This run uses the IHP SG13G2 PDK with a modified .lib file. The gates' delay, capacitance and power values were changed, so the results differ from those of the original IHP SG13G2. The other PDK files (.lef, .gds, wire RC) are unchanged.

[config.mk]
export PLATFORM = ihp-sg13g2
export DESIGN_NAME = multicycle_control_unit_flat
export DESIGN_NICKNAME = d
export VERILOG_FILES = /design/src/rtl/multicycle_pkg.sv /design/src/rtl/multicycle_control_unit_if.sv /design/src/rtl/mc_ctrl_decode.sv /design/src/rtl/multicycle_control_unit.sv /design/src/flat_wrapper.sv
export SDC_FILE = /design/constraint.sdc
export NUM_CORES = 1
export LEC_CHECK = 0
export ABC_AREA = 1
export BUFFER_PORTS_ARGS = -buffer_cell sg13g2_buf_2
export CAP_MARGIN = 20
export CORE_MARGIN = 20
export CORE_UTILIZATION = 43
export DETAILED_ROUTE_END_ITERATION = 6
export LIB_FILES = /design/modified/sg13g2_stdcell_typ_1p20V_25C.lib
export PLACE_DENSITY = 0.7
export SLEW_MARGIN = 10
export SYNTH_ARGS = -nofsm -noshare
export SYNTH_HDL_FRONTEND = slang
export SYNTH_SLANG_ARGS = --single-unit
[constraint.sdc]
create_clock -name clk -period 5.5 [get_ports clk]
set_input_delay 1.1 -clock clk [delete_from_list [all_inputs] [get_ports clk]]
set_output_delay 1.1 -clock clk [all_outputs]
set_load 0.1 [all_outputs]
[src/rtl/multicycle_pkg.sv]
// Shared encodings for the multi-cycle RV32I control unit: FSM states,
// RV32I major opcodes, datapath mux/ALU selects and the control word.
package multicycle_pkg;

  localparam logic [3:0] S_IF      = 4'd0;
  localparam logic [3:0] S_ID      = 4'd1;
  localparam logic [3:0] S_EX      = 4'd2;
  localparam logic [3:0] S_MEM     = 4'd3;
  localparam logic [3:0] S_WB      = 4'd4;
  localparam logic [3:0] S_JALR_WB = 4'd5;
  localparam logic [3:0] S_PC_INC  = 4'd6;
  localparam logic [3:0] S_HALT    = 4'd7;

  localparam logic [6:0] OP_ARITH  = 7'b0110011;
  localparam logic [6:0] OP_IMM    = 7'b0010011;
  localparam logic [6:0] OP_LOAD   = 7'b0000011;
  localparam logic [6:0] OP_STORE  = 7'b0100011;
  localparam logic [6:0] OP_BRANCH = 7'b1100011;
  localparam logic [6:0] OP_JAL    = 7'b1101111;
  localparam logic [6:0] OP_JALR   = 7'b1100111;
  localparam logic [6:0] OP_SYSTEM = 7'b1110011;

  typedef enum logic [1:0] {
    ALU_ADD    = 2'd0,
    ALU_BRANCH = 2'd1,
    ALU_FUNCT  = 2'd2,
    ALU_RSVD   = 2'd3
  } alu_op_e;

  typedef enum logic [1:0] {
    SRCB_B    = 2'd0,
    SRCB_FOUR = 2'd1,
    SRCB_IMM  = 2'd2,
    SRCB_RSVD = 2'd3
  } alu_src_b_e;

  typedef enum logic [1:0] {
    WB_ALUOUT = 2'd0,
    WB_MDR    = 2'd1,
    WB_ALU    = 2'd2,
    WB_RSVD   = 2'd3
  } wb_sel_e;

  typedef struct packed {
    logic       pc_write;
    logic       ir_write;
    logic       reg_write;
    logic       mem_read;
    logic       mem_write;
    logic       i_or_d;
    logic       pc_source;
    logic       alu_src_a;
    alu_src_b_e alu_src_b;
    alu_op_e    alu_op;
    wb_sel_e    wb_sel;
    logic       is_ecall;
    logic       illegal_inst;
  } ctrl_t;

  localparam ctrl_t CTRL_IDLE = ctrl_t'(16'h0000);

  // Opcodes that take the EX path; everything else except SYSTEM is illegal.
  function automatic logic is_exec_op(input logic [6:0] op);
    case (op)
      OP_ARITH, OP_IMM, OP_LOAD, OP_STORE,
      OP_BRANCH, OP_JAL, OP_JALR: is_exec_op = 1'b1;
      default:                    is_exec_op = 1'b0;
    endcase
  endfunction

endpackage

[src/rtl/multicycle_control_unit_if.sv]
// Shared instruction/data memory port handshake between the control unit
// (master) and the memory (slave).
interface multicycle_control_unit_if;
  logic mem_ready;
  logic mem_read;
  logic mem_write;
  logic i_or_d;

  modport master (input mem_ready, output mem_read, output mem_write, output i_or_d);
  modport slave  (output mem_ready, input mem_read, input mem_write, input i_or_d);
endinterface

[src/rtl/mc_ctrl_decode.sv]
// Moore control-word decode: (state, opcode, mem_ready, bcond) -> strobes
// and mux selects for the multi-cycle datapath.
module mc_ctrl_decode
  import multicycle_pkg::*;
(
  input  logic [3:0] state,
  input  logic [6:0] opcode,
  input  logic       mem_ready,
  input  logic       bcond,
  output ctrl_t      ctrl
);

  // Per-state control word; anything not set stays at its idle value.
  always_comb begin
    ctrl = CTRL_IDLE;
    case (state)
      S_IF: begin
        ctrl.mem_read  = 1'b1;
        ctrl.i_or_d    = 1'b0;
        ctrl.alu_src_a = 1'b0;
        ctrl.alu_src_b = SRCB_FOUR;
        ctrl.alu_op    = ALU_ADD;
        ctrl.ir_write  = mem_ready;
      end
      S_ID: begin
        ctrl.alu_src_a = 1'b0;
        ctrl.alu_src_b = SRCB_IMM;
        ctrl.alu_op    = ALU_ADD;
        if (opcode == OP_SYSTEM) begin
          ctrl.is_ecall = 1'b1;
        end else begin
          ctrl.illegal_inst = !is_exec_op(opcode);
        end
      end
      S_EX: begin
        case (opcode)
          OP_ARITH: begin
            ctrl.alu_src_a = 1'b1;
            ctrl.alu_src_b = SRCB_B;
            ctrl.alu_op    = ALU_FUNCT;
          end
          OP_IMM: begin
            ctrl.alu_src_a = 1'b1;
            ctrl.alu_src_b = SRCB_IMM;
            ctrl.alu_op    = ALU_FUNCT;
          end
          OP_LOAD, OP_STORE, OP_JALR: begin
            ctrl.alu_src_a = 1'b1;
            ctrl.alu_src_b = SRCB_IMM;
            ctrl.alu_op    = ALU_ADD;
          end
          OP_BRANCH: begin
            ctrl.alu_src_a = 1'b1;
            ctrl.alu_src_b = SRCB_B;
            ctrl.alu_op    = ALU_BRANCH;
            ctrl.pc_write  = bcond;
            ctrl.pc_source = bcond;
          end
          OP_JAL: begin
            // Link value PC+4 comes straight off the ALU; target sits in ALUOut from ID.
            ctrl.alu_src_b = SRCB_FOUR;
            ctrl.wb_sel    = WB_ALU;
            ctrl.reg_write = 1'b1;
            ctrl.pc_write  = 1'b1;
            ctrl.pc_source = 1'b1;
          end
          default: ctrl = CTRL_IDLE;
        endcase
      end
      S_MEM: begin
        ctrl.i_or_d    = 1'b1;
        ctrl.mem_read  = (opcode == OP_LOAD);
        ctrl.mem_write = (opcode == OP_STORE);
      end
      S_WB: begin
        ctrl.alu_src_b = SRCB_FOUR;
        ctrl.reg_write = 1'b1;
        ctrl.pc_write  = 1'b1;
        ctrl.pc_source = 1'b0;
        if (opcode == OP_LOAD) begin
          ctrl.wb_sel = WB_MDR;
        end else begin
          ctrl.wb_sel = WB_ALUOUT;
        end
      end
      S_JALR_WB: begin
        ctrl.alu_src_b = SRCB_FOUR;
        ctrl.wb_sel    = WB_ALU;
        ctrl.reg_write = 1'b1;
        ctrl.pc_write  = 1'b1;
        ctrl.pc_source = 1'b1;
      end
      S_PC_INC: begin
        ctrl.alu_src_b = SRCB_FOUR;
        ctrl.pc_write  = 1'b1;
        ctrl.pc_source = 1'b0;
      end
      default: ctrl = CTRL_IDLE;
    endcase
  end

endmodule

[src/rtl/multicycle_control_unit.sv]
// Multi-cycle RV32I control FSM: state register, next-state logic, memory
// wait timeout and cycle/retired-instruction counters around mc_ctrl_decode.
module multicycle_control_unit
  import multicycle_pkg::*;
#(
  parameter int unsigned CNT_W       = 32'd32,
  parameter int unsigned MEM_TIMEOUT = 32'd0
) (
  input  logic                         clk,
  input  logic                         reset,
  input  logic [6:0]                   opcode,
  input  logic                         alu_bcond,
  input  logic                         halt_req,
  multicycle_control_unit_if.master    mem,
  output logic                         pc_write,
  output logic                         ir_write,
  output logic                         reg_write,
  output logic                         pc_source,
  output logic                         alu_src_a,
  output logic [1:0]                   alu_src_b,
  output logic [1:0]                   alu_op,
  output logic [1:0]                   wb_sel,
  output logic                         is_ecall,
  output logic                         illegal_inst,
  output logic                         halted,
  output logic                         mem_fault,
  output logic [3:0]                   state,
  output logic [CNT_W-1:0]             cycle_count,
  output logic [CNT_W-1:0]             instret
);

  localparam logic [31:0]      TIMEOUT_LAST = MEM_TIMEOUT - 32'd1;
  localparam logic [CNT_W-1:0] CNT_ONE      = {{(CNT_W-1){1'b0}}, 1'b1};

  logic [3:0]       state_r;
  logic [3:0]       state_next_s;
  logic [31:0]      wait_cnt_r;
  logic             wait_expired_s;
  logic             fault_s;
  logic             retire_s;
  logic [CNT_W-1:0] cycle_count_r;
  logic [CNT_W-1:0] instret_r;
  logic             halted_r;
  logic             mem_fault_r;
  ctrl_t            ctrl_s;
  ctrl_t            ctrl_out_s;

  mc_ctrl_decode u_decode (
    .state     (state_r),
    .opcode    (opcode),
    .mem_ready (mem.mem_ready),
    .bcond     (alu_bcond),
    .ctrl      (ctrl_s)
  );

  // Next-state selection, timeout detection and retirement qualification.
  always_comb begin
    state_next_s   = state_r;
    fault_s        = 1'b0;
    wait_expired_s = (MEM_TIMEOUT != 32'd0) && (wait_cnt_r == TIMEOUT_LAST) && !mem.mem_ready;
    case (state_r)
      S_IF: begin
        if (mem.mem_ready) begin
          state_next_s = S_ID;
        end else if (wait_expired_s) begin
          state_next_s = S_HALT;
          fault_s      = 1'b1;
        end else begin
          state_next_s = S_IF;
        end
      end
      S_ID: begin
        if (opcode == OP_SYSTEM) begin
          state_next_s = halt_req ? S_HALT : S_PC_INC;
        end else if (is_exec_op(opcode)) begin
          state_next_s = S_EX;
        end else begin
          state_next_s = S_PC_INC;
        end
      end
      S_EX: begin
        case (opcode)
          OP_ARITH, OP_IMM:  state_next_s = S_WB;
          OP_LOAD, OP_STORE: state_next_s = S_MEM;
          OP_BRANCH:         state_next_s = alu_bcond ? S_IF : S_PC_INC;
          OP_JAL:            state_next_s = S_IF;
          OP_JALR:           state_next_s = S_JALR_WB;
          default:           state_next_s = S_PC_INC;
        endcase
      end
      S_MEM: begin
        if (mem.mem_ready) begin
          state_next_s = (opcode == OP_LOAD) ? S_WB : S_PC_INC;
        end else if (wait_expired_s) begin
          state_next_s = S_HALT;
          fault_s      = 1'b1;
        end else begin
          state_next_s = S_MEM;
        end
      end
      S_WB, S_JALR_WB, S_PC_INC: state_next_s = S_IF;
      S_HALT:                    state_next_s = S_HALT;
      default:                   state_next_s = S_IF;
    endcase
    retire_s = (state_next_s == S_IF) &&
               (state_r inside {S_ID, S_EX, S_WB, S_JALR_WB, S_PC_INC});
  end

  // FSM state register.
  always_ff @(posedge clk or negedge reset) begin
    if (!reset) begin
      state_r <= S_IF;
    end else begin
      state_r <= state_next_s;
    end
  end

  // Consecutive not-ready cycles in the current IF/MEM visit; any state change restarts it.
  always_ff @(posedge clk or negedge reset) begin
    if (!reset) begin
      wait_cnt_r <= 32'd0;
    end else if (state_next_s != state_r) begin
      wait_cnt_r <= 32'd0;
    end else if (!mem.mem_ready && (state_r == S_IF || state_r == S_MEM)) begin
      wait_cnt_r <= wait_cnt_r + 32'd1;
    end else begin
      wait_cnt_r <= wait_cnt_r;
    end
  end

  // Performance counters; both freeze once halted.
  always_ff @(posedge clk or negedge reset) begin
    if (!reset) begin
      cycle_count_r <= {CNT_W{1'b0}};
      instret_r     <= {CNT_W{1'b0}};
    end else begin
      cycle_count_r <= (state_r != S_HALT) ? cycle_count_r + CNT_ONE : cycle_count_r;
      instret_r     <= retire_s ? instret_r + CNT_ONE : instret_r;
    end
  end

  // Sticky halt and memory-fault flags.
  always_ff @(posedge clk or negedge reset) begin
    if (!reset) begin
      halted_r    <= 1'b0;
      mem_fault_r <= 1'b0;
    end else begin
      halted_r    <= halted_r | (state_next_s == S_HALT);
      mem_fault_r <= mem_fault_r | fault_s;
    end
  end

  // Reset gates the strobes combinationally so an in-flight access aborts at once.
  assign ctrl_out_s = reset ? ctrl_s : CTRL_IDLE;

  assign mem.mem_read  = ctrl_out_s.mem_read;
  assign mem.mem_write = ctrl_out_s.mem_write;
  assign mem.i_or_d    = ctrl_out_s.i_or_d;
  assign pc_write      = ctrl_out_s.pc_write;
  assign ir_write      = ctrl_out_s.ir_write;
  assign reg_write     = ctrl_out_s.reg_write;
  assign pc_source     = ctrl_out_s.pc_source;
  assign alu_src_a     = ctrl_out_s.alu_src_a;
  assign alu_src_b     = ctrl_out_s.alu_src_b;
  assign alu_op        = ctrl_out_s.alu_op;
  assign wb_sel        = ctrl_out_s.wb_sel;
  assign is_ecall      = ctrl_out_s.is_ecall;
  assign illegal_inst  = ctrl_out_s.illegal_inst;
  assign halted        = halted_r;
  assign mem_fault     = mem_fault_r;
  assign state         = state_r;
  assign cycle_count   = cycle_count_r;
  assign instret       = instret_r;

endmodule

[src/flat_wrapper.sv]
// flat-port wrapper written by rule: the top's interface ports become plain ports
module multicycle_control_unit_flat import multicycle_pkg::*;
#(
  parameter int unsigned CNT_W       = 32'd32,
  parameter int unsigned MEM_TIMEOUT = 32'd0
)
  (clk, reset, opcode, alu_bcond, halt_req, pc_write, ir_write, reg_write, pc_source, alu_src_a, alu_src_b, alu_op, wb_sel, is_ecall, illegal_inst, halted, mem_fault, state, cycle_count, instret, mem_mem_ready, mem_mem_read, mem_mem_write, mem_i_or_d);
  multicycle_control_unit_if mem_i ();
  input  logic clk;
  input  logic reset;
  input  logic [6:0] opcode;
  input  logic alu_bcond;
  input  logic halt_req;
  output logic pc_write;
  output logic ir_write;
  output logic reg_write;
  output logic pc_source;
  output logic alu_src_a;
  output logic [1:0] alu_src_b;
  output logic [1:0] alu_op;
  output logic [1:0] wb_sel;
  output logic is_ecall;
  output logic illegal_inst;
  output logic halted;
  output logic mem_fault;
  output logic [3:0] state;
  output logic [CNT_W-1:0] cycle_count;
  output logic [CNT_W-1:0] instret;
  input wire logic [$bits(mem_i.mem_ready)-1:0] mem_mem_ready;
  output wire logic [$bits(mem_i.mem_read)-1:0] mem_mem_read;
  output wire logic [$bits(mem_i.mem_write)-1:0] mem_mem_write;
  output wire logic [$bits(mem_i.i_or_d)-1:0] mem_i_or_d;
  assign mem_i.mem_ready = mem_mem_ready;
  assign mem_mem_read = mem_i.mem_read;
  assign mem_mem_write = mem_i.mem_write;
  assign mem_i_or_d = mem_i.i_or_d;
  multicycle_control_unit #(.CNT_W(CNT_W), .MEM_TIMEOUT(MEM_TIMEOUT)) u_core (.clk(clk), .reset(reset), .opcode(opcode), .alu_bcond(alu_bcond), .halt_req(halt_req), .mem(mem_i), .pc_write(pc_write), .ir_write(ir_write), .reg_write(reg_write), .pc_source(pc_source), .alu_src_a(alu_src_a), .alu_src_b(alu_src_b), .alu_op(alu_op), .wb_sel(wb_sel), .is_ecall(is_ecall), .illegal_inst(illegal_inst), .halted(halted), .mem_fault(mem_fault), .state(state), .cycle_count(cycle_count), .instret(instret));
endmodule
[ihp-sg13g2_excerpts/config.mk]
# Some lines of ihp-sg13g2/config.mk
# The design's config.mk overrides what is set with ?=.
export DONT_USE_CELLS += \
sg13g2_lgcp_1 \
sg13g2_sighold \
sg13g2_slgcp_1 \
sg13g2_dfrbp_2
export IO_PLACER_V ?= Metal2
export IO_PLACER_H ?= Metal3
export CORE_MARGIN ?= 17.5
export PLACE_DENSITY ?= 0.65
export MIN_ROUTING_LAYER    ?= Metal2
export MAX_ROUTING_LAYER    ?= Metal5
[ihp-sg13g2_excerpts/tech.lef]
# Some lines of ihp-sg13g2/lef/sg13g2_tech.lef
LAYER Metal1
  TYPE ROUTING ;
  DIRECTION HORIZONTAL ;
  PITCH 0.42 ;
  WIDTH 0.16 ;
END Metal1
LAYER Metal2
  TYPE ROUTING ;
  DIRECTION VERTICAL ;
  PITCH 0.48 ;
  WIDTH 0.20 ;
END Metal2
LAYER Metal3
  TYPE ROUTING ;
  DIRECTION HORIZONTAL ;
  PITCH 0.42 ;
  WIDTH 0.20 ;
END Metal3
LAYER Metal4
  TYPE ROUTING ;
  DIRECTION VERTICAL ;
  PITCH 0.48 ;
  WIDTH 0.20 ;
END Metal4
LAYER Metal5
  TYPE ROUTING ;
  DIRECTION HORIZONTAL ;
  PITCH 0.42 ;
  WIDTH 0.20 ;
END Metal5
# Some lines of ihp-sg13g2/lef/sg13g2_stdcell.lef
SITE CoreSite
  CLASS CORE ;
  SIZE 0.48 BY 3.78 ;
END CoreSite
[ihp-sg13g2_excerpts/setRC.tcl]
# Some lines of ihp-sg13g2/setRC.tcl
# kohm/um and pF/um, for estimates until the routed wires are extracted.
set_layer_rc -layer Metal2 -resistance 2.53519E-03 -capacitance 1.69121E-04
set_layer_rc -layer Metal3 -resistance 1.54329E-03 -capacitance 1.82832E-04
set_layer_rc -layer Metal4 -resistance 6.31424E-04 -capacitance 1.66454E-04
set_layer_rc -layer Metal5 -resistance 6.84051E-04 -capacitance 8.57431E-05
set_wire_rc -signal -resistance 2.07259E-03 -capacitance 1.73072E-04
set_wire_rc -clock -resistance 2.48603E-03 -capacitance 1.44812E-04
[ihp-sg13g2_excerpts/modified/cells.lib]
/* modified .lib: these are not the original PDK's values */
/* An excerpt, not the whole library; the values are the modified ones that the flow read. It holds,
   for a selection of cell families, the type with the most instances after synthesis of run 1. Some
   cells of the worst setup path after synthesis of run 1 are included. Some of that path's arcs
   have their delay table, with only the index points near the path's slews and loads. Where several
   tables fit an arc's edges, the slowest sets its delay; tables that set no delay on this path are
   left out. The other tables are samples, cut to their first index points. Other cells, attributes
   and tables are omitted. */
/* /design/modified/sg13g2_stdcell_typ_1p20V_25C.lib (modified) */
library (sg13g2_stdcell_typ_1p20V_25C) {
  delay_model : table_lookup;
  capacitive_load_unit (1,pf);
  leakage_power_unit : "1pW";
  time_unit : "1ns";
  voltage_unit : "1V";
  nom_voltage : 1.2;
  power_lut_template (POWER_7x7ds1) {
    variable_1 : input_transition_time;
    variable_2 : total_output_net_capacitance;
  }
  lu_table_template (TIMING_DELAY_7x7ds1) {
    variable_1 : input_net_transition;
    variable_2 : total_output_net_capacitance;
  }
  power_lut_template (passive_POWER_7x1ds1) {
    variable_1 : input_transition_time;
  }
  cell (sg13g2_a21o_1) {
    area : 12.7008;
    cell_leakage_power : 161.462;
    pin (X) {
      direction : "output";
      function : "((A1*A2)+B1)";
      max_capacitance : 0.3;
      timing () {
        related_pin : "A2";
        timing_sense : positive_unate;
        timing_type : combinational;
        when : "!B1";
        cell_rise (TIMING_DELAY_7x7ds1) {
          index_1 ("1.263, 2.5074");
          index_2 ("0.0648, 0.108");
          values ( \
            "1.03704, 1.27886", \
            "1.27779, 1.5212" \
          );
        }
      }
    }
    pin (A1) {
      direction : "input";
      capacitance : 0.00225559;
    }
    pin (A2) {
      direction : "input";
      capacitance : 0.00233009;
    }
    pin (B1) {
      direction : "input";
      capacitance : 0.00218425;
    }
  }
  cell (sg13g2_and2_1) {
    area : 9.072;
    cell_leakage_power : 189.902;
    pin (X) {
      direction : "output";
      function : "(A*B)";
      max_capacitance : 0.3;
      timing () {
        related_pin : "A";
        timing_sense : positive_unate;
        timing_type : combinational;
        cell_rise (TIMING_DELAY_7x7ds1) {
          index_1 ("0.0186, 0.0966");
          index_2 ("0.001, 0.0234, 0.039");
          values ( \
            "0.12265, 0.249902, 0.330752", \
            "0.182201, 0.311253, 0.391963" \
          );
        }
      }
    }
    pin (A) {
      direction : "input";
      capacitance : 0.0021866;
    }
    pin (B) {
      direction : "input";
      capacitance : 0.00218106;
    }
  }
  cell (sg13g2_buf_1) {
    area : 7.2576;
    cell_leakage_power : 152.237;
    pin (X) {
      direction : "output";
      function : "A";
      max_capacitance : 0.3;
      timing () {
        related_pin : "A";
        timing_sense : positive_unate;
        timing_type : combinational;
        cell_rise (TIMING_DELAY_7x7ds1) {
          index_1 ("0.0186, 0.0966");
          index_2 ("0.001, 0.0234, 0.039");
          values ( \
            "0.0700783, 0.162594, 0.224036", \
            "0.116994, 0.210411, 0.271954" \
          );
        }
      }
    }
    pin (A) {
      direction : "input";
      capacitance : 0.0024671;
    }
  }
  cell (sg13g2_dfrbpq_1) {
    area : 48.9888;
    cell_leakage_power : 454.359;
    pin (Q) {
      direction : "output";
      function : "IQ";
      max_capacitance : 0.3;
      timing () {
        related_pin : "CLK";
        timing_sense : non_unate;
        timing_type : rising_edge;
        cell_rise (TIMING_DELAY_7x7ds1) {
          index_1 ("0.0186, 0.0966, 0.174");
          index_2 ("0.001, 0.0234, 0.039");
          values ( \
            "0.176633, 0.250358, 0.299305", \
            "0.219088, 0.293463, 0.342541", \
            "0.248094, 0.322332, 0.371398" \
          );
        }
      }
    }
    pin (CLK) {
      direction : "input";
      capacitance : 0.00290816;
      internal_power () {
        rise_power (passive_POWER_7x1ds1) {
          index_1 ("0.0186, 0.0966");
          values ( \
            "0.0180063, 0.0173766" \
          );
        }
      }
    }
    pin (D) {
      direction : "input";
      capacitance : 0.0014906;
    }
    pin (RESET_B) {
      direction : "input";
      capacitance : 0.00534099;
    }
    ff (IQ,IQN) {
      clear : "RESET_B'";
      clocked_on : "CLK";
      next_state : "D";
    }
  }
  cell (sg13g2_inv_1) {
    area : 5.4432;
    cell_leakage_power : 64.2633;
    pin (Y) {
      direction : "output";
      function : "!(A)";
      max_capacitance : 0.3;
      timing () {
        related_pin : "A";
        timing_sense : negative_unate;
        timing_type : combinational;
        cell_rise (TIMING_DELAY_7x7ds1) {
          index_1 ("0.0186, 0.0966");
          index_2 ("0.001, 0.0234");
          values ( \
            "0.0310527, 0.128194", \
            "0.0601484, 0.192342" \
          );
        }
      }
    }
    pin (A) {
      direction : "input";
      capacitance : 0.00252336;
    }
  }
  cell (sg13g2_nand2_1) {
    area : 7.2576;
    cell_leakage_power : 101.557;
    pin (Y) {
      direction : "output";
      function : "!(A*B)";
      max_capacitance : 0.3;
      timing () {
        related_pin : "A";
        timing_sense : negative_unate;
        timing_type : combinational;
        cell_fall (TIMING_DELAY_7x7ds1) {
          index_1 ("0.174, 0.3294");
          index_2 ("0.001, 0.0234");
          values ( \
            "0.110498, 0.338013", \
            "0.140001, 0.43202" \
          );
        }
      }
      timing () {
        related_pin : "B";
        timing_sense : negative_unate;
        timing_type : combinational;
        cell_fall (TIMING_DELAY_7x7ds1) {
          index_1 ("0.0186, 0.0966, 0.174");
          index_2 ("0.001, 0.0234");
          values ( \
            "0.0589023, 0.215334", \
            "0.100287, 0.277301", \
            "0.124272, 0.329883" \
          );
        }
      }
      internal_power () {
        related_pin : "B";
        rise_power (POWER_7x7ds1) {
          index_1 ("0.0186, 0.0966");
          index_2 ("0.001, 0.0234");
          values ( \
            "0.00299231, 0.00321864", \
            "0.0027583, 0.00300982" \
          );
        }
      }
    }
    pin (A) {
      direction : "input";
      capacitance : 0.00227988;
    }
    pin (B) {
      direction : "input";
      capacitance : 0.00235271;
    }
  }
  cell (sg13g2_nor2_1) {
    area : 7.2576;
    cell_leakage_power : 86.2404;
    pin (Y) {
      direction : "output";
      function : "!(A+B)";
      max_capacitance : 0.3;
      timing () {
        related_pin : "B";
        timing_sense : negative_unate;
        timing_type : combinational;
        cell_rise (TIMING_DELAY_7x7ds1) {
          index_1 ("0.0966, 0.174, 0.3294");
          index_2 ("0.039, 0.0648, 0.108, 0.18");
          values ( \
            "0.495814, 0.747247, 1.1675, 1.86679", \
            "0.5542, 0.805513, 1.22566, 1.9266", \
            "0.668909, 0.928216, 1.34937, 2.04857" \
          );
        }
      }
    }
    pin (A) {
      direction : "input";
      capacitance : 0.00325353;
    }
    pin (B) {
      direction : "input";
      capacitance : 0.00312339;
    }
  }
  cell (sg13g2_nor3_2) {
    area : 16.3296;
    pin (Y) {
      direction : "output";
      function : "!(A+B+C)";
      max_capacitance : 0.6;
      timing () {
        related_pin : "C";
        timing_sense : negative_unate;
        timing_type : combinational;
        cell_rise (TIMING_DELAY_7x7ds1) {
          index_1 ("0.0186, 0.0966");
          index_2 ("0.001, 0.0468, 0.078");
          values ( \
            "0.0782435, 0.428459, 0.660383", \
            "0.117501, 0.477998, 0.711133" \
          );
        }
      }
    }
    pin (A) {
      direction : "input";
      capacitance : 0.00616287;
    }
    pin (B) {
      direction : "input";
      capacitance : 0.00615443;
    }
    pin (C) {
      direction : "input";
      capacitance : 0.00596188;
    }
  }
  cell (sg13g2_o21ai_1) {
    area : 9.072;
    cell_leakage_power : 145.636;
    pin (Y) {
      direction : "output";
      function : "!((A1+A2)*B1)";
      max_capacitance : 0.3;
      timing () {
        related_pin : "A1";
        timing_sense : negative_unate;
        timing_type : combinational;
        cell_rise (TIMING_DELAY_7x7ds1) {
          index_1 ("0.0186, 0.0966, 0.174");
          index_2 ("0.001, 0.0234");
          values ( \
            "0.0802098, 0.268352", \
            "0.114418, 0.307238", \
            "0.136661, 0.340518" \
          );
        }
      }
    }
    pin (A1) {
      direction : "input";
      capacitance : 0.00279839;
    }
    pin (A2) {
      direction : "input";
      capacitance : 0.0027727;
    }
    pin (B1) {
      direction : "input";
      capacitance : 0.00266399;
    }
  }
  cell (sg13g2_or2_1) {
    area : 9.072;
    cell_leakage_power : 187.279;
    pin (X) {
      direction : "output";
      function : "(A+B)";
      max_capacitance : 0.3;
      timing () {
        related_pin : "A";
        timing_sense : positive_unate;
        timing_type : combinational;
        cell_rise (TIMING_DELAY_7x7ds1) {
          index_1 ("0.0186, 0.0966");
          index_2 ("0.001, 0.0234");
          values ( \
            "0.0935687, 0.203086", \
            "0.15526, 0.265646" \
          );
        }
      }
    }
    pin (A) {
      direction : "input";
      capacitance : 0.00271563;
    }
    pin (B) {
      direction : "input";
      capacitance : 0.00252683;
    }
  }
  cell (sg13g2_tielo) {
    area : 7.2576;
    cell_leakage_power : 67.1037;
    pin (L_LO) {
      direction : "output";
      function : "0";
    }
  }
  cell (sg13g2_xnor2_1) {
    area : 14.5152;
    cell_leakage_power : 274.621;
    pin (Y) {
      direction : "output";
      function : "!(A^B)";
      max_capacitance : 0.3;
      timing () {
        related_pin : "A";
        timing_sense : non_unate;
        timing_type : combinational;
        cell_rise (TIMING_DELAY_7x7ds1) {
          index_1 ("0.0186, 0.0966, 0.174");
          index_2 ("0.001, 0.0234");
          values ( \
            "0.0630995, 0.216241", \
            "0.0950478, 0.253556", \
            "0.114895, 0.285786" \
          );
        }
      }
      internal_power () {
        related_pin : "B";
        rise_power (POWER_7x7ds1) {
          index_1 ("0.0186, 0.0966");
          index_2 ("0.001, 0.0234, 0.039");
          values ( \
            "0.00803421, 0.00800082, 0.00781854", \
            "0.00769364, 0.00785287, 0.00781418" \
          );
        }
      }
    }
    pin (A) {
      direction : "input";
      capacitance : 0.00460987;
    }
    pin (B) {
      direction : "input";
      capacitance : 0.00417241;
    }
  }
}
(results with the modified .lib)
The excerpt's cells in the synthesized netlist of run 1
{"cell_type": "dfrbpq_1", "count": 68, "total_area_um2": 3331.2}
{"cell_type": "nand2_1", "count": 45, "total_area_um2": 326.6}
{"cell_type": "xnor2_1", "count": 40, "total_area_um2": 580.6}
{"cell_type": "inv_1", "count": 36, "total_area_um2": 196.0}
{"cell_type": "nor2_1", "count": 17, "total_area_um2": 123.4}
{"cell_type": "o21ai_1", "count": 11, "total_area_um2": 99.8}
{"cell_type": "nor3_2", "count": 3, "total_area_um2": 49.0}
{"cell_type": "a21o_1", "count": 3, "total_area_um2": 38.1}
{"cell_type": "and2_1", "count": 2, "total_area_um2": 18.1}
{"cell_type": "or2_1", "count": 2, "total_area_um2": 18.1}
{"cell_type": "buf_1", "count": 2, "total_area_um2": 14.5}
{"cell_type": "tielo", "count": 1, "total_area_um2": 7.3}
{"cell_type": "types not in the excerpt (11)", "count": 98, "total_area_um2": 1055.9}
{"cell_type": "all cells", "count": 328, "total_area_um2": 5858.7}

Cell delays on the worst setup path before layout of run 1
OpenSTA, ideal clock, no wires.
{"block": "synth_launch", "path_type": "input to output", "input_arrival_ns": 1.1000}
{"cell_type": "nand2_1", "arc": "B to Y", "edge_in_out": "rise to fall", "input_slew_ns": 0.0000, "output_load_pF": 0.0083, "arc_delay_ns": 0.0981, "out_arrival_ns": 1.1981}
{"cell_type": "nor3_2", "arc": "C to Y", "edge_in_out": "fall to rise", "input_slew_ns": 0.0939, "output_load_pF": 0.0092, "arc_delay_ns": 0.1809, "out_arrival_ns": 1.3790}
{"cell_type": "nand2_1", "arc": "A to Y", "edge_in_out": "rise to fall", "input_slew_ns": 0.1757, "output_load_pF": 0.0086, "arc_delay_ns": 0.1879, "out_arrival_ns": 1.5670}
{"cell_type": "nor2_1", "arc": "B to Y", "edge_in_out": "fall to rise", "input_slew_ns": 0.1450, "output_load_pF": 0.1024, "arc_delay_ns": 1.1491, "out_arrival_ns": 2.7160}
{"cell_type": "a21o_1", "arc": "A2 to X", "edge_in_out": "rise to rise", "input_slew_ns": 1.4264, "output_load_pF": 0.1000, "arc_delay_ns": 1.2659, "out_arrival_ns": 3.9819}
{"block": "synth_capture", "arrival_time_ns": 3.9819, "t_required_ns": 4.4000, "path_slack_ns": 0.4181}

(results with the modified .lib)
==> results of run 1 <==
-- worst reg2reg max path: cells and delay by family (launching register included) --
kind	cells	stage delay [ns]
AND/OR/NAND/NOR	12	4.02
flip-flops	1	0.28
XOR/XNOR	1	0.16
-- stage by stage --
step	cell area (µm²)	hold slack (ns)
6_report	7301	0.3319
5_1_grt	7301	0.3466
4_1_cts	7301	0.3391
3_5_place_dp	6800	0.3166
3_3_place_gp	6800	0.3023
2_1_floorplan	5866	0.6221
-- kinds of logic (layout without fill, tap and decap cells) --
kind of cell | after synthesis | in the layout | share of synthesized area [%]
flip-flops | 68 | 68 | 56.86
AND/OR/NAND/NOR | 147 | 147 | 22.27
AO/OA/AOI/OAI | 15 | 15 | 2.539
buffers and inverters | 38 | 172 | 3.592
XOR/XNOR | 59 | 59 | 14.62
other | 1 | 2 | 0.1239
-- metal layers --
layer / track usage, % / part of all wire (%) / vias to the layer above
Metal1: - / - / 1374
Metal2: 15.25 / 51 / 1139
Metal3: 10.69 / 48 / 26
Metal4: 0 / 1.0 / 0
Metal5: 0 / 0 / -
-- worst max path at each step --
stage | end | depth (start not counted) | start | slack (ns)
final | pc_write | 13 | opcode[0] | 0.35
after global routing | u_core.instret[11] | 20 | opcode[6] | 0.06
after CTS | pc_write | 13 | opcode[0] | 0.40
after detailed placement | u_core.instret[11] | 20 | opcode[0] | 0.17
after global placement | u_core.instret[11] | 20 | opcode[0] | 0.60
after floorplan | pc_source | 5 | opcode[0] | 0.42
-- cell usage in the layout, fill, tap and decap left out --
| cell type | instances |
|---|---|
| buf_2 | 107 |
| dfrbpq_1 | 68 |
| nand2_1 | 45 |
| xnor2_1 | 40 |
| inv_1 | 36 |
| xor2_1 | 19 |
| nand3_1 | 18 |
| nor2_1 | 17 |
| nand4_1 | 17 |
| buf_8 | 16 |
| nor2b_1 | 15 |
| buf_1 | 12 |
| o21ai_1 | 11 |
| nor3_1 | 10 |
| nor4_1 | 7 |
| nand2b_1 | 5 |
| nor2b_2 | 4 |
| nor3_2 | 3 |
| a21o_1 | 3 |
| or2_1 | 2 |
| and2_1 | 2 |
| tielo | 2 |
| a22oi_1 | 1 |
| nor2_2 | 1 |
| nand2_2 | 1 |
| buf_4 | 1 |
-- state kept, by name (all words and copies together) (netlist names) --
| register | flops |
|---|---|
| u_core.instret | 32 |
| u_core.halted | 1 |
| u_core.cycle_count | 32 |
| u_core.state | 3 |
-- cell usage after synthesis, types with 3 or more instances --
| master | instances | area share [%] |
|---|---|---|
| a21o_1 | 3 | 0.65 |
| xor2_1 | 19 | 4.7 |
| nor2b_2 | 4 | 0.87 |
| nand2_1 | 45 | 5.6 |
| nor3_2 | 3 | 0.84 |
| inv_1 | 36 | 3.3 |
| nor3_1 | 10 | 1.5 |
| nor2_1 | 17 | 2.1 |
| dfrbpq_1 | 68 | 57 |
| xnor2_1 | 40 | 9.9 |
| nand4_1 | 17 | 3.2 |
| nor2b_1 | 15 | 2.3 |
| nand2b_1 | 5 | 0.77 |
| o21ai_1 | 11 | 1.7 |
| nor4_1 | 7 | 1.3 |
| nand3_1 | 18 | 2.8 |
-- final cells by class --
class,instances,area (µm²)
Inverter,36,196.0
Multi-Input combinational cell,221,2310
Timing Repair Buffer,107,948.9
Tie cell,2,14.52
Clock buffer,29,500.8
Sequential cell,68,3331
Fill cell,732,5871
-- report_power, final --
group / internal [mW] / total, mW / switching (mW)
Clock: 0.289 / 0.435 / 0.145
Sequential: 1.21 / 1.25 / 0.0373
Combinational: 0.133 / 0.499 / 0.366
Total: 1.64 / 2.19 / 0.549
==> summary.txt, run 1 <==
Run status
  – Status: finished with violations
  – Failing checks: fanout limit

Logic synthesis
  – Synthesized flop and latch total: between 60 and 70
  – Post-synthesis sequential area ratio: 56.86%
  – YS warnings: 1
  – Dominant synthesized flop cell: dfrbpq_1
  – Netlist Area Pre-Place: 5859 µm²
  – Synth cell types: 23
  – Post-Syn Area per Cell: 17.86 µm²
  – Mapped Cells: 328

Setup path
  – Critical path endpoint category: output port
  – R2r setup slk: just over 0.9 ns
  – Delay-heaviest family, CP: simple AND/OR/NAND/NOR gates
  – Slowest stage cell, crit path: buf_2
  – Peak fanout along the critical path: 8
  – CP cell instances: buf_2, nand2_1, nor3_2, nand2_1, nor2_1, nor3_1, nand3_1, nand3_1, or2_1, nor2_2, inv_1, nor2_1, buf_2
  – Worst path required time: between 4 and 5 ns
  – Reg-to-reg critical path endpoint: u_core.cycle_count[29]
  – Worst R2R Start: u_core.state[0]
  – R2R cell count: 13
  – WS Path Type: input pin to output port
  – Crit path buf inv count: 3
  – Crit start category: input pin
  – Critical Path AT: 4.05 ns
  – Critical Path Max Stage Delay: ~0.37 ns

Clock tree
  – Later-pin clock latency in the skew report: 0.51 ns
  – Gates resized, CTS repair: 0
  – CTS tree: done
  – Clock buffer count from CTS: 17
  – Hold Buf Count CTS: 0
  – Clock Path Buffers: 2
  – Clk slew on worst S/H paths: 0.05 ns
  – Clk root buf: buf_4
  – Post-CTS Setup Inserts: 0
  – Sinks on Clock Net: between 60 and 70
  – H-tree lvl count: 4

Floorplan
  – # IOs: 98
  – Die Area: 24560 µm²
  – Cell Rows: 30
  – DIE WIDTH: 156.7 µm
  – N_taps: 0
  – Core box area: 13170 µm²
  – Die Y: 156.7 µm
  – Initial core utilization: around 44%

Cells and area
  – Nets: approximately 470
  – Share of cells above drive strength 1: 28.73%
  – Number of antenna cells inserted: 0
  – Synthesis-to-layout area growth: 24.62%
  – Layout Utilization: a little under three fifths
  – Final Non-Filler Cells: 463

Place
  – PortBufs: 95
  – Placed Cells: between 400 and 500
  – Dpl hpwl: 9.083 mm
  – Place WS: approximately 0.17 ns
  – Gp weighted congestion: 0.5920

Detailed routing
  – Routed wl Metal3: 5.372 mm
  – DRC: 0
  – Vias/cell: 5.484
  – Drt first pass iters: 4
  – Metal4 wire len: 112 µm
  – 1st-iter DRT viols: 79
  – DRT Metal2 WL: 5.731 mm
  – WL per Instance: 24.22 µm
  – Vias: 2539
  – Antenna-violating nets left: 0
  – Overall routed net length: 11.22 mm

STA
  – Setup_tns: 0 ns
  – Fin crit share: roughly 94%
  – Fmax: approximately 0.19 GHz
  – Crit path time final: 5.147 ns
  – Clock skew: 0.007392 ns
  – Setup WS post-layout: around 0.35 ns
  – Slew @ Worst Pin: 0.4884 ns
  – Setup violations, final: 0
  – Max-slew headroom: 80.52%
  – Max-slew violations: 0
  – Pins over their fanout limit: 1
  – Fin. Hold Viols: 0
  – RSZ-0062 raised after global routing: no

Power and ir drop
  – PD cells: 299.4 nW/µm²
  – Overall power: 2.186 mW
  – Leakage: 475.4 nW
  – Peak VDD IR: 0.003545 V

GRT
  – Largest net degree at the start of global routing: 17
  – Number of global-route vias before repair: 2627
  – First-pass GRT wire length: approximately 17 mm
  – Total global-route track usage: 6.358%
  – Initial antenna violation count: 0
  – GRT overflow: 0

Flow run
  – Max-Cap Viols: 0

Hold path
  – Hold wc startpoint: u_core.cycle_count[31]
  – Hold worst-path end: u_core.cycle_count[31]
  – Worst hold path class: flip-flop to flip-flop
  – Hold path depth: 1
No activity file was read; power rests on OpenSTA's default activity.
==> inputs of run 2 (changes only) <==
==> constraint.sdc (replaced) <==
create_clock -name clk -period 5.5 [get_ports clk]
set_input_delay 1.1 -clock clk [delete_from_list [all_inputs] [get_ports clk]]
set_output_delay 1.1 -clock clk [all_outputs]
set_load 0.05 [all_outputs]
(results with the modified .lib)
==> summary.txt, run 2 (synthesized netlist as in run 1, its figures left out) <==
Place
  – Gp weighted congestion: 0.5952 (+0.54%)
  – Dpl hpwl: 9.093 mm (+0.10%)
  – PortBufs: 95 (unchanged)
  – Place WS: 0.3408 ns (+0.1707 ns)

STA
  – Setup_tns: 0 ns (unchanged)
  – Max-slew headroom: 79.61% (-0.91 points)
  – Slew @ Worst Pin: 0.5113 ns (+0.02292 ns)
  – Fin. Hold Viols: 0 (unchanged)
  – Fin crit share: 90.83% (-2.8 points)
  – Max-slew violations: 0 (unchanged)
  – RSZ-0062 raised after global routing: no
  – Setup WS post-layout: 0.5044 ns (+0.1514 ns)
  – Clock skew: 0.005087 ns (-0.002306 ns)
  – Setup violations, final: 0 (unchanged)
  – Fmax: 0.2002 GHz (+3.0%)
  – Crit path time final: 4.996 ns (-0.1514 ns)
  – Pins over their fanout limit: 1 (unchanged)

Detailed routing
  – Vias: 2523 (-0.63%)
  – Vias/cell: 5.438 (-0.84%)
  – 1st-iter DRT viols: 120 (+52%)
  – Metal4 wire len: 94 µm (-16%)
  – WL per Instance: 24.07 µm (-0.62%)
  – Routed wl Metal3: 5.439 mm (+1.2%)
  – Drt first pass iters: 4 (unchanged)
  – DRT Metal2 WL: 5.636 mm (-1.7%)
  – Antenna-violating nets left: 0 (unchanged)
  – DR top layer: Metal4
  – Overall routed net length: 11.17 mm (-0.41%)
  – DRC: 0 (unchanged)

Flow run
  – Max-Cap Viols: 0 (unchanged)

Cells and area
  – Most frequent cells in the layout: 107 x buf_2, 68 x dfrbpq_1, 45 x nand2_1
  – Commonest non-fill, non-tap cell in the layout: buf_2
  – Share of cells above drive strength 1: 28.66% (-0.062 points)
  – Number of antenna cells inserted: 0 (unchanged)
  – Synthesis-to-layout area growth: 24.74% (about the same)
  – Nets: 466 (+0.22%)

Setup path
  – R2R cell count: 13 (unchanged)
  – Worst path required time: 4.40 ns (about the same)
  – WS Path Type: input pin to output port
  – Delay-heaviest family, CP: simple AND/OR/NAND/NOR gates
  – Worst R2R Start: u_core.state[0]
  – Crit start category: input pin
  – Crit path buf inv count: 3 (unchanged)
  – Peak fanout along the critical path: 8 (unchanged)
  – Critical Path AT: 3.90 ns (-0.15 ns)
  – Reg-to-reg critical path endpoint: u_core.cycle_count[29]
  – CP cell instances: buf_2, nand2_1, nor3_2, nand2_1, nor2_1, nor3_1, nand3_1, nand3_1, or2_1, nor2_2, inv_1, nor2_1, buf_2
  – R2r setup slk: 0.83 ns (-0.08 ns)
  – Critical Path Max Stage Delay: 0.32 ns (-0.05 ns)
  – Slowest stage cell, crit path: inv_1
  – Critical path endpoint category: output port

Power and ir drop
  – Leakage: 477.9 nW (+0.51%)
  – PD cells: 280.6 nW/µm² (-6.3%)
  – Overall power: 2.051 mW (-6.2%)
  – Peak VDD IR: 0.003457 V (-2.5%)

GRT
  – Initial antenna violation count: 0 (unchanged)
  – First-pass GRT wire length: 17.24 mm (+1.4%)
  – Number of global-route vias before repair: 2676 (+1.9%)
  – Total global-route track usage: 6.419% (+0.062 points)
  – GRT overflow: 0 (unchanged)
  – Largest net degree at the start of global routing: 17 (unchanged)

Clock tree
  – CTS tree: done
  – H-tree lvl count: 4 (unchanged)
  – Clock Path Buffers: 2 (unchanged)
  – Later-pin clock latency in the skew report: 0.51 ns (about the same)
  – Post-CTS Setup Inserts: 0 (unchanged)
  – Clk slew on worst S/H paths: 0.05 ns (about the same)
  – Hold Buf Count CTS: 0 (unchanged)
  – Sinks on Clock Net: 68 (unchanged)
  – Clock buffer count from CTS: 17 (unchanged)
  – Gates resized, CTS repair: 0 (unchanged)
  – Clk root buf: buf_4

Hold path
  – Hold path depth: 1 (unchanged)
  – Hold wc startpoint: u_core.instret[31]
  – Worst hold path class: flip-flop to flip-flop
  – Hold worst-path end: u_core.instret[31]

Run status
  – Failing checks: fanout limit
  – Status: finished with violations

Floorplan
  – # IOs: 98 (unchanged)
  – DIE WIDTH: 156.7 µm (unchanged)
  – Core box area: 13170 µm² (unchanged)
  – Die Area: 24560 µm² (unchanged)
  – Die Y: 156.7 µm (unchanged)
  – Initial core utilization: 44.48% (unchanged)
  – Cell Rows: 30 (unchanged)
  – N_taps: 0 (unchanged)
run 2: per-stage QoR:
stage / hold WS [ns] / cells / util, % / instance area [µm²]
2_1_floorplan: 0.4650 / 329 / - / 5866
5_1_grt: 0.3378 / 464 / 55.48 / 7308
4_1_cts: 0.3221 / 464 / 55.48 / 7308
3_5_place_dp: 0.3066 / 435 / 51.68 / 6808
6_report: 0.3177 / 464 / 55.48 / 7308
3_3_place_gp: 0.3024 / 435 / 51.68 / 6808
run 2: where the power goes:
part	internal (mW)	switching (mW)	total (mW)
combinational	0.133	0.231	0.364
clock	0.289	0.144	0.433
sequential	1.21	0.0383	1.25
total	1.64	0.414	2.05
run 2: worst max path at each step:
stage / start / end / cells after the start
finish: opcode[0] / pc_write / 13
global route: opcode[6] / pc_write / 13
CTS: opcode[0] / pc_write / 13
detailed placement: opcode[0] / u_core.instret[11] / 20
global placement: opcode[0] / u_core.instret[11] / 20
floorplan: opcode[0] / pc_write / 11
run 2: metal layers:
metal / track usage, % / up-vias
Metal1: - / 1382
Metal2: 15.35 / 1121
Metal3: 10.83 / 20
Metal4: 0 / 0
Metal5: 0 / -
run 2: layout make-up:
class	count	area (µm²)
multi-input combinational	221	2310
timing repair buffer	108	956.2
tie	2	14.52
inverter	36	196.0
clock buffer	29	500.8
fill	728	5864
sequential	68	3331
==> inputs of run 3 (changes only) <==
--- a/config.mk
+++ b/config.mk
@@ -13,6 +13,7 @@
 export DETAILED_ROUTE_END_ITERATION = 6
 export LIB_FILES = /design/modified/sg13g2_stdcell_typ_1p20V_25C.lib
 export PLACE_DENSITY = 0.7
+export RECOVER_POWER = 100
 export SLEW_MARGIN = 10
 export SYNTH_ARGS = -nofsm -noshare
 export SYNTH_HDL_FRONTEND = slang
(results with the modified .lib)
==> summary.txt, run 3 (synthesized netlist as in run 1, its figures left out) <==
Floorplan
  – N_taps: 0 (unchanged)
  – DIE WIDTH: 156.7 µm (unchanged)
  – Core box area: 13170 µm² (unchanged)
  – Initial core utilization: 44.48% (unchanged)
  – Die Area: 24560 µm² (unchanged)
  – Cell Rows: 30 (unchanged)
  – # IOs: 98 (unchanged)
  – Die Y: 156.7 µm (unchanged)

Detailed routing
  – Vias/cell: 5.463 (+0.48%)
  – Overall routed net length: 11.07 mm (-0.92%)
  – DRC: 0 (unchanged)
  – Antenna-violating nets left: 0 (unchanged)
  – WL per Instance: 23.85 µm (-0.92%)
  – 1st-iter DRT viols: 134 (+12%)
  – Drt first pass iters: 4 (unchanged)
  – Vias: 2535 (+0.48%)

Power and ir drop
  – Peak VDD IR: 0.003738 V (+8.1%)
  – PD cells: 284.1 nW/µm² (+1.2%)
  – Leakage: 473.5 nW (-0.92%)

Clock tree
  – Sinks on Clock Net: 68 (unchanged)
  – Later-pin clock latency in the skew report: 0.51 ns (about the same)
  – H-tree lvl count: 4 (unchanged)
  – Gates resized, CTS repair: 0 (unchanged)
  – Clock Path Buffers: 2 (unchanged)
  – Clk slew on worst S/H paths: 0.05 ns (about the same)
  – Hold Buf Count CTS: 0 (unchanged)
  – Clk root buf: buf_4
  – CTS tree: done
  – Clock buffer count from CTS: 17 (unchanged)
  – Post-CTS Setup Inserts: 0 (unchanged)

Setup path
  – R2r setup slk: 0.68 ns (-0.15 ns)
  – Critical Path Max Stage Delay: 0.33 ns (about the same)
  – Crit start category: input pin
  – Slowest stage cell, crit path: inv_1
  – Critical Path AT: 3.92 ns (+0.02 ns)
  – Worst path required time: 4.40 ns (about the same)
  – WS Path Type: input pin to output port
  – Critical path endpoint category: output port
  – CP cell instances: buf_2, nand2_1, nor3_2, nand2_1, nor2_1, nor3_1, nand3_1, nand3_1, or2_1, nor2_2, inv_1, nor2_1, buf_2
  – Peak fanout along the critical path: 8 (unchanged)

GRT
  – Initial antenna violation count: 0 (unchanged)
  – Total global-route track usage: 6.419% (unchanged)
  – First-pass GRT wire length: 17.24 mm (unchanged)
  – Largest net degree at the start of global routing: 17 (unchanged)
  – Number of global-route vias before repair: 2676 (unchanged)
  – GRT overflow: 0 (unchanged)

Cells and area
  – Most frequent cells in the layout: 98 x buf_1, 68 x dfrbpq_1, 45 x nand2_1
  – Number of antenna cells inserted: 0 (unchanged)
  – Share of cells above drive strength 1: 10.13% (-19 points)
  – FILL cells: 773 (+6.2%)
  – Synthesis-to-layout area growth: 22.05%
  – Nets: 466 (unchanged)
  – Commonest non-fill, non-tap cell in the layout: buf_1

STA
  – RSZ-0062 raised after global routing: no
  – Crit path time final: 5.015 ns (+0.01961 ns)
  – Fin crit share: 91.19% (+0.36 points)
  – Pins over their fanout limit: 1 (unchanged)
  – Setup violations, final: 0 (unchanged)
  – Slew @ Worst Pin: 0.5154 ns (+0.004145 ns)
  – Fmax: 0.1994 GHz (-0.39%)
  – Clock skew: 0.005401 ns (+0.0003146 ns)
  – Setup_tns: 0 ns (unchanged)
  – Max-slew headroom: 79.44% (-0.17 points)
  – Fin. Hold Viols: 0 (unchanged)
  – Max-slew violations: 0 (unchanged)
  – WHS: 0.3187 ns (+0.0009910 ns)

Run status
  – Status: finished with violations
  – Failing checks: fanout limit

Flow run
  – Max-Cap Viols: 0 (unchanged)

Place
  – Gp weighted congestion: 0.5952 (unchanged)
  – Dpl hpwl: 9.093 mm (unchanged)
  – PortBufs: 95 (unchanged)

Hold path
  – Worst hold path class: flip-flop to flip-flop
## run 3: cell types whose count changed in the layout (fill, tap and decap cells not counted)
cell and change:
buf_1 +85, buf_2 -85, nor2b_1 +1, nor2b_2 -1
## run 3: worst paths after layout
path | start | to | depth (start not counted)
hold / removal | u_core.instret[31] | u_core.instret[31] | 1
hold reg to reg | u_core.instret[31] | u_core.instret[31] | 1
setup reg to reg | u_core.state[0] | u_core.cycle_count[29] | 13
setup / recovery | opcode[0] | pc_write | 13
min in group asynchronous | reset | u_core.state[1] | 2
max in group asynchronous | reset | u_core.instret[27] | 6
## run 3: final cells by class
type                    count  area (µm²)  area share [%]
inverters                  36       196.0           2.740
flip-flops and latches     68        3331           46.59
clock buffers              29       500.8           7.003
multi-input cells         221        2306           32.25
repair buffers            108       802.0           11.22
tie cells                   2       14.52          0.2030
## run 3: where the power goes
group	internal, mW	switching [mW]
registers	1.21	0.0374
logic	0.114	0.232
clock network	0.289	0.144
## run 3: critical path: cells and delay by family
kind	cells	cell delay, ns
buffers and inverters	3	0.68
AND/OR/NAND/NOR	10	2.12
## run 3: layer usage
layer | GRT usage [%] | up-vias | wire length (µm)
Metal1 | - | 1377 | -
Metal3 | 10.83 | 20 | 5423
Metal4 | 0 | 0 | 78
Metal5 | 0 | - | 0
Metal2 | 15.35 | 1138 | 5564
## run 3: metrics by stage
stage                     cells  power, mW  utilization, %  worst slack [ns]  instance area (µm²)
after CTS                   464      2.063           55.48            0.5141                 7308
after global placement      435      1.634           51.68            0.6052                 6808
final                       464      2.031           54.28            0.4848                 7151
after detailed placement    435      1.641           51.68            0.3408                 6808
after floorplan             329      1.526               -            0.9336                 5866
after global routing        464      2.093           54.28            0.1153                 7151
